==> config.mk <==
export PLATFORM = asap7
export DESIGN_NAME = muldiv_unit
export DESIGN_NICKNAME = d
export VERILOG_FILES = /design/src/rtl/muldiv_unit.sv
export SDC_FILE = /design/constraint.sdc
export NUM_CORES = 1
export LEC_CHECK = 0
export BUFFER_PORTS_ARGS = -buffer_cell BUFx2_ASAP7_75t_R
export CAP_MARGIN = 10
export CORE_ASPECT_RATIO = 1.75
export CORE_MARGIN = 1
export CORE_UTILIZATION = 55
export CORNER = BC
export DETAILED_ROUTE_END_ITERATION = 7
export GPL_ROUTABILITY_DRIVEN = 0
export GPL_TIMING_DRIVEN = 0
export PLACE_DENSITY_LB_ADDON = 0.08
export SYNTH_ARGS = -nofsm -noshare
export SYNTH_HDL_FRONTEND = slang
export SYNTH_SLANG_ARGS = --single-unit
==> constraint.sdc <==
# times in ps, capacitances in fF
create_clock -name clk -period 830 [get_ports clk]
set_input_delay 41.5 -clock clk [delete_from_list [all_inputs] [get_ports clk]]
set_output_delay 41.5 -clock clk [all_outputs]
set_load 2 [all_outputs]
==> src/rtl/muldiv_unit.sv <==
// Iterative RV32M multiply/divide unit.
// Operands are reduced to magnitudes, iterated unsigned for WIDTH cycles
// (shift-add for multiply, restoring subtract for divide), then sign-corrected.
module muldiv_unit #(
  parameter int WIDTH = 32
) (
  input  logic             clk,
  input  logic             rst,
  input  logic             start,
  input  logic [2:0]       op,
  input  logic [WIDTH-1:0] src0,
  input  logic [WIDTH-1:0] src1,
  input  logic [4:0]       rd,
  output logic             ready,
  output logic             done,
  output logic [4:0]       w_reg,
  output logic [WIDTH-1:0] w_dat,
  output logic             write
);

  localparam int CW = $clog2(WIDTH);
  localparam logic [CW-1:0] LAST = CW'(WIDTH - 1);
  localparam logic [WIDTH-1:0] MOST_NEG = {1'b1, {(WIDTH-1){1'b0}}};

  typedef enum logic [1:0] {IDLE, CALC, DONE} state_t;

  state_t           state;
  logic [CW-1:0]    count;
  logic [2:0]       op_reg;
  logic [4:0]       rd_reg;
  logic [WIDTH-1:0] hi_reg;   // mul: upper product half; div: partial remainder
  logic [WIDTH-1:0] lo_reg;   // mul: multiplier / lower product; div: dividend / quotient
  logic [WIDTH-1:0] b_reg;    // multiplicand or divisor magnitude
  logic             neg_reg;  // negate the final result
  logic             fast_reg; // lo_reg already holds the final answer

  // Operand conditioning at issue: signedness, magnitudes, fast-path detection
  logic             s0_signed, s1_signed, neg0, neg1, neg_issue;
  logic             div_zero, div_ovf, fast_issue;
  logic [WIDTH-1:0] mag0, mag1, fast_res;

  always_comb begin
    s0_signed  = 1'b0;
    s1_signed  = 1'b0;
    fast_res   = '0;
    fast_issue = 1'b0;
    if (!op[2]) begin
      s0_signed = (op[1:0] != 2'd3);
      s1_signed = !op[1];
    end else begin
      s0_signed = !op[0];
      s1_signed = !op[0];
    end
    neg0     = s0_signed & src0[WIDTH-1];
    neg1     = s1_signed & src1[WIDTH-1];
    mag0     = neg0 ? -src0 : src0;
    mag1     = neg1 ? -src1 : src1;
    // the remainder follows the dividend; everything else follows the sign xor
    neg_issue = (op[2] && op[1]) ? neg0 : (neg0 ^ neg1);
    div_zero = (src1 == '0);
    div_ovf  = !op[0] && (src0 == MOST_NEG) && (src1 == '1);
    if (op[2] && div_zero) begin
      fast_issue = 1'b1;
      fast_res   = op[1] ? src0 : '1;
    end else if (op[2] && div_ovf) begin
      fast_issue = 1'b1;
      fast_res   = op[1] ? '0 : src0;
    end
  end

  // One iteration step plus the sign-corrected result of that step
  logic [WIDTH:0]     mul_sum;
  logic [WIDTH:0]     div_shift;
  logic [WIDTH-1:0]   div_diff;
  logic [WIDTH-1:0]   hi_next, lo_next;
  logic [2*WIDTH-1:0] prod, prod_s;
  logic [WIDTH-1:0]   quo_s, rem_s, result;

  always_comb begin
    mul_sum   = {1'b0, hi_reg} + (lo_reg[0] ? {1'b0, b_reg} : '0);
    div_shift = {hi_reg, lo_reg[WIDTH-1]};
    div_diff  = div_shift[WIDTH-1:0] - b_reg;
    if (!op_reg[2]) begin
      hi_next = mul_sum[WIDTH:1];
      lo_next = {mul_sum[0], lo_reg[WIDTH-1:1]};
    end else if (div_shift >= {1'b0, b_reg}) begin
      hi_next = div_diff;
      lo_next = {lo_reg[WIDTH-2:0], 1'b1};
    end else begin
      hi_next = div_shift[WIDTH-1:0];
      lo_next = {lo_reg[WIDTH-2:0], 1'b0};
    end
    prod   = {hi_next, lo_next};
    prod_s = neg_reg ? -prod : prod;
    quo_s  = neg_reg ? -lo_next : lo_next;
    rem_s  = neg_reg ? -hi_next : hi_next;
    if (!op_reg[2])
      result = (op_reg[1:0] == 2'd0) ? prod_s[WIDTH-1:0] : prod_s[2*WIDTH-1:WIDTH];
    else
      result = op_reg[1] ? rem_s : quo_s;
  end

  // Control FSM with registered handshake and write-port outputs
  always_ff @(posedge clk) begin
    if (rst) begin
      state    <= IDLE;
      count    <= '0;
      ready    <= 1'b1;
      done     <= 1'b0;
      write    <= 1'b0;
      w_reg    <= '0;
      w_dat    <= '0;
      op_reg   <= '0;
      rd_reg   <= '0;
      hi_reg   <= '0;
      lo_reg   <= '0;
      b_reg    <= '0;
      neg_reg  <= 1'b0;
      fast_reg <= 1'b0;
    end else begin
      case (state)
        IDLE: begin
          done  <= 1'b0;
          write <= 1'b0;
          if (start) begin
            op_reg   <= op;
            rd_reg   <= rd;
            b_reg    <= mag1;
            hi_reg   <= '0;
            lo_reg   <= fast_issue ? fast_res : mag0;
            neg_reg  <= neg_issue;
            fast_reg <= fast_issue;
            count    <= '0;
            ready    <= 1'b0;
            state    <= CALC;
          end
        end
        CALC: begin
          if (fast_reg) begin
            w_dat <= lo_reg;
            w_reg <= rd_reg;
            done  <= 1'b1;
            write <= (rd_reg != 5'd0);
            state <= DONE;
          end else begin
            hi_reg <= hi_next;
            lo_reg <= lo_next;
            count  <= count + 1'b1;
            if (count == LAST) begin
              w_dat <= result;
              w_reg <= rd_reg;
              done  <= 1'b1;
              write <= (rd_reg != 5'd0);
              state <= DONE;
            end
          end
        end
        DONE: begin
          done  <= 1'b0;
          write <= 1'b0;
          ready <= 1'b1;
          count <= '0;
          state <= IDLE;
        end
        default: state <= IDLE;
      endcase
    end
  end

endmodule
* Word-level counts from Yosys, hierarchy flattened
Index checks and enable logic that the tools add are counted.
Storage, ports and cells: bits of input ports 75, latch bits 0, bits in writable memories 0, flip-flop bits (word level) 153, memory bits (read-only) 0, word-level logic and storage cells 107, memories 0
Cells by class: eq/ne operators 9, reductions and logical operators 24, multiplexer cells 48, multipliers 0, order comparisons 1, divide/modulo/power cells 0, bitwise gates (word level) 3, shift-type cells 0, add/subtract/negate cells 8
Operators by type and width (number):
- $mux W32 | 22
- $neg A32 Y32 | 4
- $pmux W32 S2 | 2
- $eq A32 B32 Y1 const B | 2
- $mux W64 | 1
- $neg A64 Y64 | 1
- $add A32 B32 Y33 | 1
- $ge A33 B32 Y1 | 1
- $logic_not A32 Y1 | 1
- $sub A32 B32 Y32 | 1
- $mux W5 | 4
- $pmux W5 S3 | 1
- $mux W1 | 11
- $reduce_and A2 Y1 | 5
- $reduce_bool A2 Y1 | 4
- $mux W2 | 3
- $ne A2 B2 Y1 const B | 3
- $pmux W1 S2 | 3
- $reduce_and A3 Y1 | 2
- $add A5 B1 Y5 const B | 1
- $eq A5 B5 Y1 const B | 1
- $logic_and A1 B1 Y1 | 5
- $reduce_bool A5 Y1 | 1
- $logic_not A2 Y1 | 2
- other kinds (9) | 11

* Logic depth before layout (Yosys ltp)
Gate-level depths: netlist of run 1.
word-level depth 9, gate-level depth with buffers 24, depth with buffers taken out 18

* Least setup slack after synthesis of run 1
Ideal clock, no wire load.
path type register to register, start point reg lo_reg[0], end point reg w_dat[31], period minus slack after synthesis 610.1 ps, buffers on the path 5, library setup time 15.4 ps, cell stages (with the launch flop) 24, slack 219.9 ps, arrival 594.8 ps, data required time 814.6 ps, cell sequence DFFHQNx1 BUFx2 BUFx2 BUFx2 BUFx2 BUFx2 OR2x2 FAx1 INVx1 OA21x2 OR3x1 AO32x1 AO21x1 OA211x2 XOR2x2 AO22x1 AND5x1 AND4x1 AND5x1 OA21x2 XOR2x2 AO21x1 AO221x1 AO32x1
Between the ends: longest elaborated chain between the ends 9, elaborated cells on any way between the ends 15, classes of those cells add/sub: 4; mux: 11
RTL lines:
- start: declaration | RTL line 32 | logic [WIDTH-1:0] lo_reg;
- start signal: assignment | RTL line 130 | lo_reg <= fast_issue ? fast_res : mag0;
- start signal: assignment | RTL line 147 | lo_reg <= lo_next;
- $mux W32 | RTL line 80 | mul_sum = {1'b0, hi_reg} + (lo_reg[0] ? {1'b0, b_reg} : '0);
- $add A32 B32 Y33 | RTL line 80
- $mux W32 | RTL line 83 | if (!op_reg[2]) begin
- $neg A64 Y64, or another cell as far along | RTL line 94 | prod_s = neg_reg ? -prod : prod;
- $mux W64, or another cell as far along | RTL line 94
- $mux W32 (on tied branches) | RTL line 98, 100
- $mux W32 (*) | RTL line 97 | if (!op_reg[2])
- $mux W32 (*) | RTL line 149 | if (count == LAST) begin
- $mux W32 (*) | RTL line 139 | if (fast_reg) begin
- end signal: assignment | RTL line 140 | w_dat <= lo_reg;
- end signal: assignment | RTL line 150 | w_dat <= result;
- end: declaration | RTL line 17 | output logic [WIDTH-1:0] w_dat,
Mark *: on every way between the ends. The rest lies on a longest branch, timed or not. The select of a mux whose other input is x is not followed. A chain may end at the register's enable or synchronous reset.

* Final worst setup path of run 1
Ends and elaborated chain as after synthesis.

==> results.yml, run 1 <==
floorplan:
  die_h_um: 32.52
  die_w_um: 19.44
  core_um2: 525.8
  start_util: 0.5568
  ios: 115
  dieArea_um2: 632.2
  placementRows: 112
clock_network:
  path_clk_slew_ps: 13
  clk_latency_ps: 71
  clockBufferDepth: 2
  cts_tree: "done"
  cts_resized: 0
  numCtsBuffers: 17
  htreeDepth: 4
  clock_sink_count: 153
  cts-root-buf: "BUFx8"
drt:
  final_antenna_net_count: 0
  via_per_inst: 9.048
  wl_m4_um: 810
  dr_total_vias: 26400
  drt-total-wl_um: 10060
  dr.first_iter.drc_count: 754
  wl_m2_um: 2767
  drc_errors: 0
  route.m3.wl_um: 5495
  routedWlPerCell_um: 3.447
  drtPass1Iterations: 4
timing:
  whs_ps: 7.253
  fin_tns_setup_ps: 0
  max_freq_mhz: 1385
  setup_viol: 0
  max-slew-margin-rel: 0.6930
  finalCritPeriodShare: 0.8700
  finalClockSkew_ps: 14.10
  rsz0062_at_grt: "false"
  maxSlewViolCount: 0
  hold_viol_final: 0
  worst_pin_slew_ps: 98.24
  layout_min_cycle_time_ps: 722.1
  fin_ws_ps: 107.9
final_layout:
  postLayoutCellArea_um2: 316.4
  regArea_um2: 44.61
  multi_input_area_um2: 227.5
  area_delta_synth_final_pct: 8.063
  diodes: 0
  layout-drive-gt1-share: 0.4551
  fin_nets: 2758
  nFillCells: 3018
worst_setup_path:
  worstReg2RegStart: "lo_reg[0]$_SDFFE_PP0P_"
  critPathRequiredTime_ps: 884
  cp-end-kind: "flip-flop"
  ff2ff_setup_slack_ps: 108
  ff2ff_path_depth: 23
  path_buf_inv: 6
  cpLargestDelayFamily: "compound AO/OA/AOI/OAI gates"
  max_stage_delay_ps: 42
  critical_path_arrival_ps: 776
  crit_type: "reg2reg"
  start_kind: "flip-flop"
  reg2reg_to: "w_dat[31]$_SDFFE_PP0P_"
  cp_common_cell: "BUFx2"
  cp_slowest_cell: "AND5x1"
  cp_cell_sequence: "BUFx2 > BUFx2 > BUFx2 > BUFx2 > BUFx2 > OR2x2 > FAx1 > INVx1 > OA21x2 > OR3x1 > AO32x1 > AO21x1 > OA211x2 > XOR2x2 > AO22x1 > AND5x1 > AND4x1 > AND5x1 > OA21x2 > XOR2x2 > AO21x1 > AO221x1 > AO32x1"
  critPathMaxFanout: 10
grt:
  grt_pass1_wl_um: 14110
  track_usage: 0.1851
  overflow: 0
  grt_max_degree: 17
  grt_pass1_vias: 23830
min_path:
  hold_class: "in2reg"
  min_to: "b_reg[30]$_SDFFE_PP0P_"
  min-delay-start: "src1[30]"
  hold_depth: 3
yosys:
  synth-seq-cells: 153
  ys.flop_type: "DFFHQNx1"
  synth-async-reset-ratio: 0
  synthTopCellsByArea: "DFFHQNx1 15%, XNOR2x2 8.5%, AND2x2 6.7%, AO21x1 6.2%, OA21x2 5.5%"
  synth-seq-area-share: 0.1524
  synth_top_area_cell: "DFFHQNx1"
  synth_area_per_cell_um2: 0.1149
  synth.distinct_cells: 44
  syn_inst: 2547
  syn-cell-area_um2: 292.8
  synth_fp_nets: 2624
  yosysTopAreaCellShare: 0.1524
  yosys_warnings: 1
pwr:
  p_total_mw: 1.565
  ir_drop_v: 0.002617
  power_density_nw_per_um2: 4948
  power.leakage_nw: 226.3
placement:
  dp_hpwl_um: 8413
  preCtsSetupSlack_ps: 123.4
  dpl_cell_area_um2: 307.5
  port_buffers: 113
outcome:
  status: "completed"
flow_run:
  max_cap_violations: 0
==> layer usage <==
| layer | share of wire | vias to the layer above | GRT usage |
|---|---|---|---|
| M7 | 0.0044 | - | 0.006794 |
| M6 | 0.00080 | 8 | 0.001377 |
| M5 | 0.092 | 10 | 0.1113 |
| M4 | 0.081 | 412 | 0.03152 |
| M3 | 0.55 | 1951 | 0.4366 |
| M2 | 0.28 | 14550 | 0.3073 |
| M1 | - | 9466 | - |
==> worst min-delay path, stage by stage <==
cell and delay (ps):
BUFx2 12, XNOR2x2 19, OA21x2 16
==> layout make-up <==
cell class                      count  area share
Multi-Input combinational cell   2052      0.7190
Sequential cell                   153      0.1410
Buffer                            194     0.04489
Timing Repair Buffer              115     0.02650
Clock buffer                       25     0.02466
Tap cell                          224     0.02065
Inverter                          148     0.02046
Clock inverter                      7    0.002811
==> worst max path at each step <==
stage / slack (ps) / from / end / cells past startpoint
6_report: 108 / lo_reg[0]$_SDFFE_PP0P_ / w_dat[31]$_SDFFE_PP0P_ / 23
5_1_grt: 99 / lo_reg[0]$_SDFFE_PP0P_ / w_dat[30]$_SDFFE_PP0P_ / 23
4_1_cts: 123 / lo_reg[0]$_SDFFE_PP0P_ / w_dat[31]$_SDFFE_PP0P_ / 23
3_5_place_dp: 123 / lo_reg[0]$_SDFFE_PP0P_ / w_dat[31]$_SDFFE_PP0P_ / 23
3_3_place_gp: 129 / lo_reg[0]$_SDFFE_PP0P_ / w_dat[31]$_SDFFE_PP0P_ / 23
2_1_floorplan: 220 / lo_reg[0]$_SDFFE_PP0P_ / w_dat[31]$_SDFFE_PP0P_ / 23
==> cell usage after synthesis (all sizes together) (5+ instances only) <==
| master | number |
|---|---|
| AOI211 | 23 |
| OR3 | 101 |
| DFFHQN | 153 |
| NAND3 | 16 |
| AND4 | 58 |
| OR2 | 93 |
| AO21 | 206 |
| NOR2 | 142 |
| NAND2 | 138 |
| OA21 | 157 |
| INV | 148 |
| AOI21 | 41 |
| XNOR2 | 156 |
| AO32 | 84 |
| OR5 | 18 |
| OR4 | 24 |
| BUF | 194 |
| AOI221 | 10 |
| OAI21 | 62 |
| AO211 | 5 |
| AO31 | 15 |
| AND3 | 113 |
| OAI22 | 26 |
| OA31 | 17 |
| AO22 | 25 |
| XOR2 | 69 |
| OA22 | 6 |
| NOR3 | 20 |
| AND2 | 226 |
| MAJ | 22 |
| AND5 | 16 |
| OA211 | 110 |
| AO221 | 35 |
| AOI22 | 8 |
==> per-stage QoR <==
step | util | cells
finish | 0.6017 | 2918
global route | 0.6017 | 2918
CTS | 0.6015 | 2917
detailed placement | 0.5849 | 2884
global placement | 0.5849 | 2884
floorplan | - | 2547
==> report_power, final <==
| part | switching (mW) | total (mW) | internal, mW | leakage, nW |
|---|---|---|---|---|
| registers | 0.0203 | 0.328 | 0.308 | 24.9 |
| clock network | 0.146 | 0.426 | 0.280 | 8.41 |
| logic | 0.420 | 0.812 | 0.391 | 193 |
==> what timing repair did <==
action / CTS / global route
endpoints found under the hold margin: 1 / 1
setup buffers: 0 / 0
hold buffers: 1 / 1
==> kinds of logic (layout without fill, tap and decap cells) <==
logic type	Yosys count	in the layout	synth area share
xor+xnor	225	225	0.1233
fa+ha+maj	24	24	0.01125
simple gates	965	965	0.3052
compound gates	838	838	0.3373
flops	153	153	0.1524
buf+inv	342	489	0.07062
==> cells in the final DEF (no fill, tap or decap), types with 8 or more instances in the layout <==
cell / n
AOI22x1: 8
NOR3x1: 20
AO31x2: 15
BUFx2: 308
AOI211x1: 23
MAJx2: 22
AO22x1: 25
AO21x1: 206
OR2x2: 93
OR4x1: 24
AND4x1: 58
XOR2x2: 69
AOI21x1: 41
OA21x2: 157
AND3x1: 113
OR5x1: 18
AO221x1: 35
DFFHQNx1: 153
OAI21x1: 62
OA31x2: 17
OR3x1: 101
BUFx16f: 16
XNOR2x2: 156
NAND3x1: 16
NOR2x1: 142
OAI22x1: 26
INVx1: 148
AND5x1: 16
AND2x2: 225
NAND2x1: 137
AO32x1: 84
AOI221x1: 10
OA211x2: 110
Power figures use the tool's default switching activity.
==> inputs of run 2 (changes only) <==
==> constraint.sdc (replaced) <==
# times in ps, capacitances in fF
create_clock -name clk -period 830 [get_ports clk]
set_input_delay 166 -clock clk [delete_from_list [all_inputs] [get_ports clk]]
set_output_delay 166 -clock clk [all_outputs]
set_load 2 [all_outputs]
==> run 2 against run 1 <==
- die area unchanged
- sequential power about the same
- sequential share of layout area about the same
- largest power group unchanged
==> results.yml, run 2 (same netlist as run 1, synthesis figures left out) <==
timing:
  hold_viol_final: 0
  rsz0062_at_grt: "false"
  finalCritPeriodShare: 0.8647
  maxSlewViolCount: 0
  setup_viol: 0
  max-slew-margin-rel: 0.6933
  layout_min_cycle_time_ps: 717.7
  worst_pin_slew_ps: 98.15
  fin_tns_setup_ps: 0
  max_freq_mhz: 1393
  finalClockSkew_ps: 15.14
final_layout:
  layout-drive-gt1-share: 0.4547
  postLayoutCellArea_um2: 316.2
  diodes: 0
  nFillCells: 3020
  layout_common_cells: "306 x BUFx2, 225 x AND2x2, 206 x AO21x1"
  area_delta_synth_final_pct: 8.013
  fin_nets: 2756
  final_common_cell: "BUFx2"
grt:
  track_usage: 0.1851
  overflow: 0
  grt_pass1_wl_um: 14110
  grt_pass1_vias: 23820
  grt_max_degree: 17
pwr:
  sw_frac_of_total: 0.3743
  intPower_mw: 0.9789
  power.leakage_nw: 226.2
  power_density_nw_per_um2: 4949
  p_comb_frac: 0.518
  switchingPower_mw: 0.5858
  clkPwrFrac: 0.272
  ir_drop_v: 0.002613
  p_total_mw: 1.565
  seq_power_share: 0.209
floorplan:
  dieArea_um2: 632.2
  placementRows: 112
  die_w_um: 19.44
  die_h_um: 32.52
  core_um2: 525.8
  start_util: 0.5568
  ios: 115
clock_network:
  ctsHoldBuffers: 0
  cts-root-buf: "BUFx8"
  clock_sink_count: 153
  numCtsBuffers: 17
  clockBufferDepth: 2
  htreeDepth: 4
  path_clk_slew_ps: 13
  cts_resized: 0
  cts_setup_buffers: 0
  cts_tree: "done"
  clk_latency_ps: 72
placement:
  dpl_cell_area_um2: 307.5
  dp_hpwl_um: 8413
  port_buffers: 113
drt:
  drc_errors: 0
  drtPass1Iterations: 7
  via_per_inst: 9.027
  route.m3.wl_um: 5490
  dr.first_iter.drc_count: 732
  dr_total_vias: 26320
  wl_m2_um: 2733
  routedWlPerCell_um: 3.444
  wl_m4_um: 837
  drt-total-wl_um: 10040
  final_antenna_net_count: 0
worst_setup_path:
  start_kind: "flip-flop"
  critical_path_arrival_ps: 772
  critPathRequiredTime_ps: 884
  critPathMaxFanout: 10
  cp-end-kind: "flip-flop"
  crit_type: "reg2reg"
outcome:
  status: "completed"
flow_run:
  max_cap_violations: 0
min_path:
  hold_class: "reg2reg"
[run 2: final cells by class]
class | instances | area, µm² | area share
plain buffers | 194 | 14.20 | 0.04491
clock buffers | 25 | 7.800 | 0.02467
clock inverters | 7 | 0.8894 | 0.002812
inverters | 148 | 6.474 | 0.02047
multi-input cells | 2052 | 227.5 | 0.7193
flip-flops and latches | 153 | 44.61 | 0.1411
well taps | 224 | 6.532 | 0.02066
repair buffers | 113 | 8.238 | 0.02605
[run 2: worst paths after layout]
path,from,end,slack (ps),depth (start not counted)
worst max-delay path,lo_reg[0]$_SDFFE_PP0P_,w_dat[31]$_SDFFE_PP0P_,112,23
worst min-delay path,w_dat[4]$_SDFFE_PP0P_,w_dat[4]$_SDFFE_PP0P_,40,1
worst max register to register,lo_reg[0]$_SDFFE_PP0P_,w_dat[31]$_SDFFE_PP0P_,112,23
worst min register to register,w_dat[4]$_SDFFE_PP0P_,w_dat[4]$_SDFFE_PP0P_,40,1
[run 2: stage by stage]
step / hold slack, ps / util / setup WS [ps] / std cells
after floorplan: 39.04 / - / 179.4 / 2547
after detailed placement: 40.03 / 0.5849 / 115.2 / 2884
after global routing: 42.39 / 0.6014 / 98.75 / 2916
after CTS: 40.85 / 0.6014 / 123.0 / 2916
final: 40.41 / 0.6014 / 112.3 / 2916
after global placement: 40.28 / 0.5849 / 117.4 / 2884
[run 2: critical path: stages, from the launching register on]
cell and delay [ps]:
DFFHQNx1 40, BUFx2 32, BUFx2 34, BUFx2 32, BUFx2 35, BUFx2 36, OR2x2 26, FAx1 26
INVx1 18, OA21x2 21, OR3x1 23, AO32x1 32, AO21x1 36, OA211x2 29, XOR2x2 24, AO22x1 31
AND5x1 42, AND4x1 35, AND5x1 35, OA21x2 18, XOR2x2 24, AO21x1 13, AO221x1 22, AO32x1 19
[run 2: metal layers]
layer / share of wire / global-route usage
M4: 0.083 / 0.03158
M2: 0.27 / 0.3073
M5: 0.092 / 0.1113
M7: 0.0048 / 0.006794
M6: 0.0011 / 0.001377
M3: 0.55 / 0.4366
[run 2: power by group through the flow]
stage / logic (mW) / clock network [mW] / registers, mW
2_1_floorplan: 0.674 / 0 / 0.330
3_5_place_dp: 0.796 / 0 / 0.336
3_3_place_gp: 0.790 / 0 / 0.336
6_report: 0.811 / 0.426 / 0.328
4_1_cts: 0.797 / 0.427 / 0.328
5_1_grt: 0.826 / 0.435 / 0.328
==> inputs of run 3 (changes only) <==
--- a/config.mk
+++ b/config.mk
@@ -5,7 +5,7 @@
 export SDC_FILE = /design/constraint.sdc
 export NUM_CORES = 1
 export LEC_CHECK = 0
-export BUFFER_PORTS_ARGS = -buffer_cell BUFx2_ASAP7_75t_R
+export BUFFER_PORTS_ARGS = -buffer_cell BUFx4_ASAP7_75t_R
 export CAP_MARGIN = 10
 export CORE_ASPECT_RATIO = 1.75
 export CORE_MARGIN = 1
==> run 3 against run 2 <==
- sequential power barely moved
- largest cell class unchanged
- critical endpoint unchanged
- first-iteration DRC count fell by 26%
- flip-flop and latch count did not move
- die area did not move
- non-clock buffer count did not move
- sequential share of layout area fell by 0.11 points
- critical path type unchanged
==> results.yml, run 3 (same netlist as run 1, synthesis figures left out) <==
clock_network:
  cts_setup_buffers: 0
  clockBufferDepth: 2
  cts_resized: 0
  numCtsBuffers: 17
  htreeDepth: 4
  path_clk_slew_ps: 12
  clock_sink_count: 153
  cts-root-buf: "BUFx8"
  cts_tree: "done"
  clk_latency_ps: 69
  ctsHoldBuffers: 0
floorplan:
  ios: 115
  placementRows: 112
  dieArea_um2: 632.2
  die_h_um: 32.52
  start_util: 0.5568
  die_w_um: 19.44
  core_um2: 525.8
placement:
  port_buffers: 113
  dp_hpwl_um: 8404
timing:
  finalCritPeriodShare: 0.8722
  fin_tns_setup_ps: 0
  max_freq_mhz: 1381
  layout_min_cycle_time_ps: 723.9
  rsz0062_at_grt: "false"
  maxSlewViolCount: 0
  max-slew-margin-rel: 0.6784
  finalClockSkew_ps: 11.16
  worst_pin_slew_ps: 102.9
  hold_viol_final: 0
  setup_viol: 0
drt:
  dr_total_vias: 26360
  drt-total-wl_um: 10030
  routedWlPerCell_um: 3.438
  via_per_inst: 9.039
  final_antenna_net_count: 0
  drc_errors: 0
  drtPass1Iterations: 4
  dr.first_iter.drc_count: 540
final_layout:
  layout_common_cells: "225 x AND2x2, 206 x AO21x1, 193 x BUFx2"
  diodes: 0
  area_delta_synth_final_pct: 8.880
  layout-drive-gt1-share: 0.4547
  nFillCells: 3065
  final_common_cell: "AND2x2"
  utilization: 0.6062
  fin_nets: 2756
flow_run:
  max_cap_violations: 0
worst_setup_path:
  start_kind: "flip-flop"
  critPathRequiredTime_ps: 883
  cp-end-kind: "flip-flop"
  crit_type: "reg2reg"
  critPathMaxFanout: 10
  critical_path_arrival_ps: 777
outcome:
  status: "completed"
pwr:
  power_density_nw_per_um2: 4825
  power.leakage_nw: 229.3
  ir_drop_v: 0.002527
grt:
  overflow: 0
  grt_pass1_vias: 23490
  grt_pass1_wl_um: 13990
  grt_max_degree: 17
  track_usage: 0.1840
min_path:
  hold_class: "reg2reg"
-- run 3: cell count changes in the layout (fill, tap and decap cells not counted) --
cell          previous run  this run
INVx5                    3         4
BUFx12                   0         2
BUFx2                  306       193
BUFx24                   5         2
CKINVDCx6p67             0         1
INVx3                    2         3
BUFx4f                   3         2
CKINVDCx5p33             1         0
BUFx4                    0       113
-- run 3: routing by layer --
layer  GRT usage  wire length [µm]  vias up  part of all wire
M7      0.009495                61        -            0.0061
M6     0.0007866                 5        8           0.00050
M5        0.1033               857       12             0.085
M4       0.02980               835      390             0.083
M3        0.4390              5543     1995              0.55
M2        0.3065              2721    14490              0.27
M1             -                 -     9462                 -
-- run 3: layout make-up --
| type | instances | area [µm²] | area share |
|---|---|---|---|
| multi-input cells | 2052 | 227.5 | 0.7136 |
| repair buffers | 113 | 11.53 | 0.03618 |
| clock inverters | 9 | 1.094 | 0.003430 |
| flip-flops and latches | 153 | 44.61 | 0.1400 |
| clock buffers | 23 | 6.838 | 0.02145 |
| plain buffers | 194 | 14.20 | 0.04455 |
| inverters | 148 | 6.474 | 0.02031 |
| well taps | 224 | 6.532 | 0.02049 |
-- run 3: final timing paths --
path                                        startpoint                      to  slack [ps]  cells after the start
worst max-delay path            lo_reg[0]$_SDFFE_PP0P_  w_dat[31]$_SDFFE_PP0P_         106                     23
worst min-delay path            w_dat[30]$_SDFFE_PP0P_  w_dat[30]$_SDFFE_PP0P_          41                      1
worst max register to register  lo_reg[0]$_SDFFE_PP0P_  w_dat[31]$_SDFFE_PP0P_         106                     23
worst min register to register  w_dat[30]$_SDFFE_PP0P_  w_dat[30]$_SDFFE_PP0P_          41                      1
-- run 3: through the flow --
| step | setup WS [ps] | hold WS [ps] | std cells | total power [mW] | area, µm² |
|---|---|---|---|---|---|
| 2_1_floorplan | 179.4 | 39.04 | 2547 | 1.004 | 292.8 |
| 3_3_place_gp | 115.2 | 40.26 | 2884 | 1.132 | 310.8 |
| 3_5_place_dp | 112.7 | 40.07 | 2884 | 1.138 | 310.8 |
| 4_1_cts | 126.6 | 40.85 | 2916 | 1.523 | 318.8 |
| 5_1_grt | 99.89 | 42.57 | 2916 | 1.562 | 318.8 |
| 6_report | 106.1 | 40.67 | 2916 | 1.538 | 318.8 |
-- run 3: critical path, cell delays in order (launching register included) --
cell and delay (ps):
DFFHQNx1 40, BUFx2 32, BUFx2 34, BUFx2 33, BUFx2 35, BUFx2 37
OR2x2 27, FAx1 26, INVx1 18, OA21x2 21, OR3x1 22, AO32x1 32
AO21x1 37, OA211x2 30, XOR2x2 24, AO22x1 31, AND5x1 42, AND4x1 35
AND5x1 35, OA21x2 18, XOR2x2 24, AO21x1 13, AO221x1 22, AO32x1 19
-- run 3: power breakdown --
part	internal [mW]	switching [mW]
clock	0.246	0.146
sequential	0.308	0.0202
combinational	0.397	0.420
total	0.951	0.587
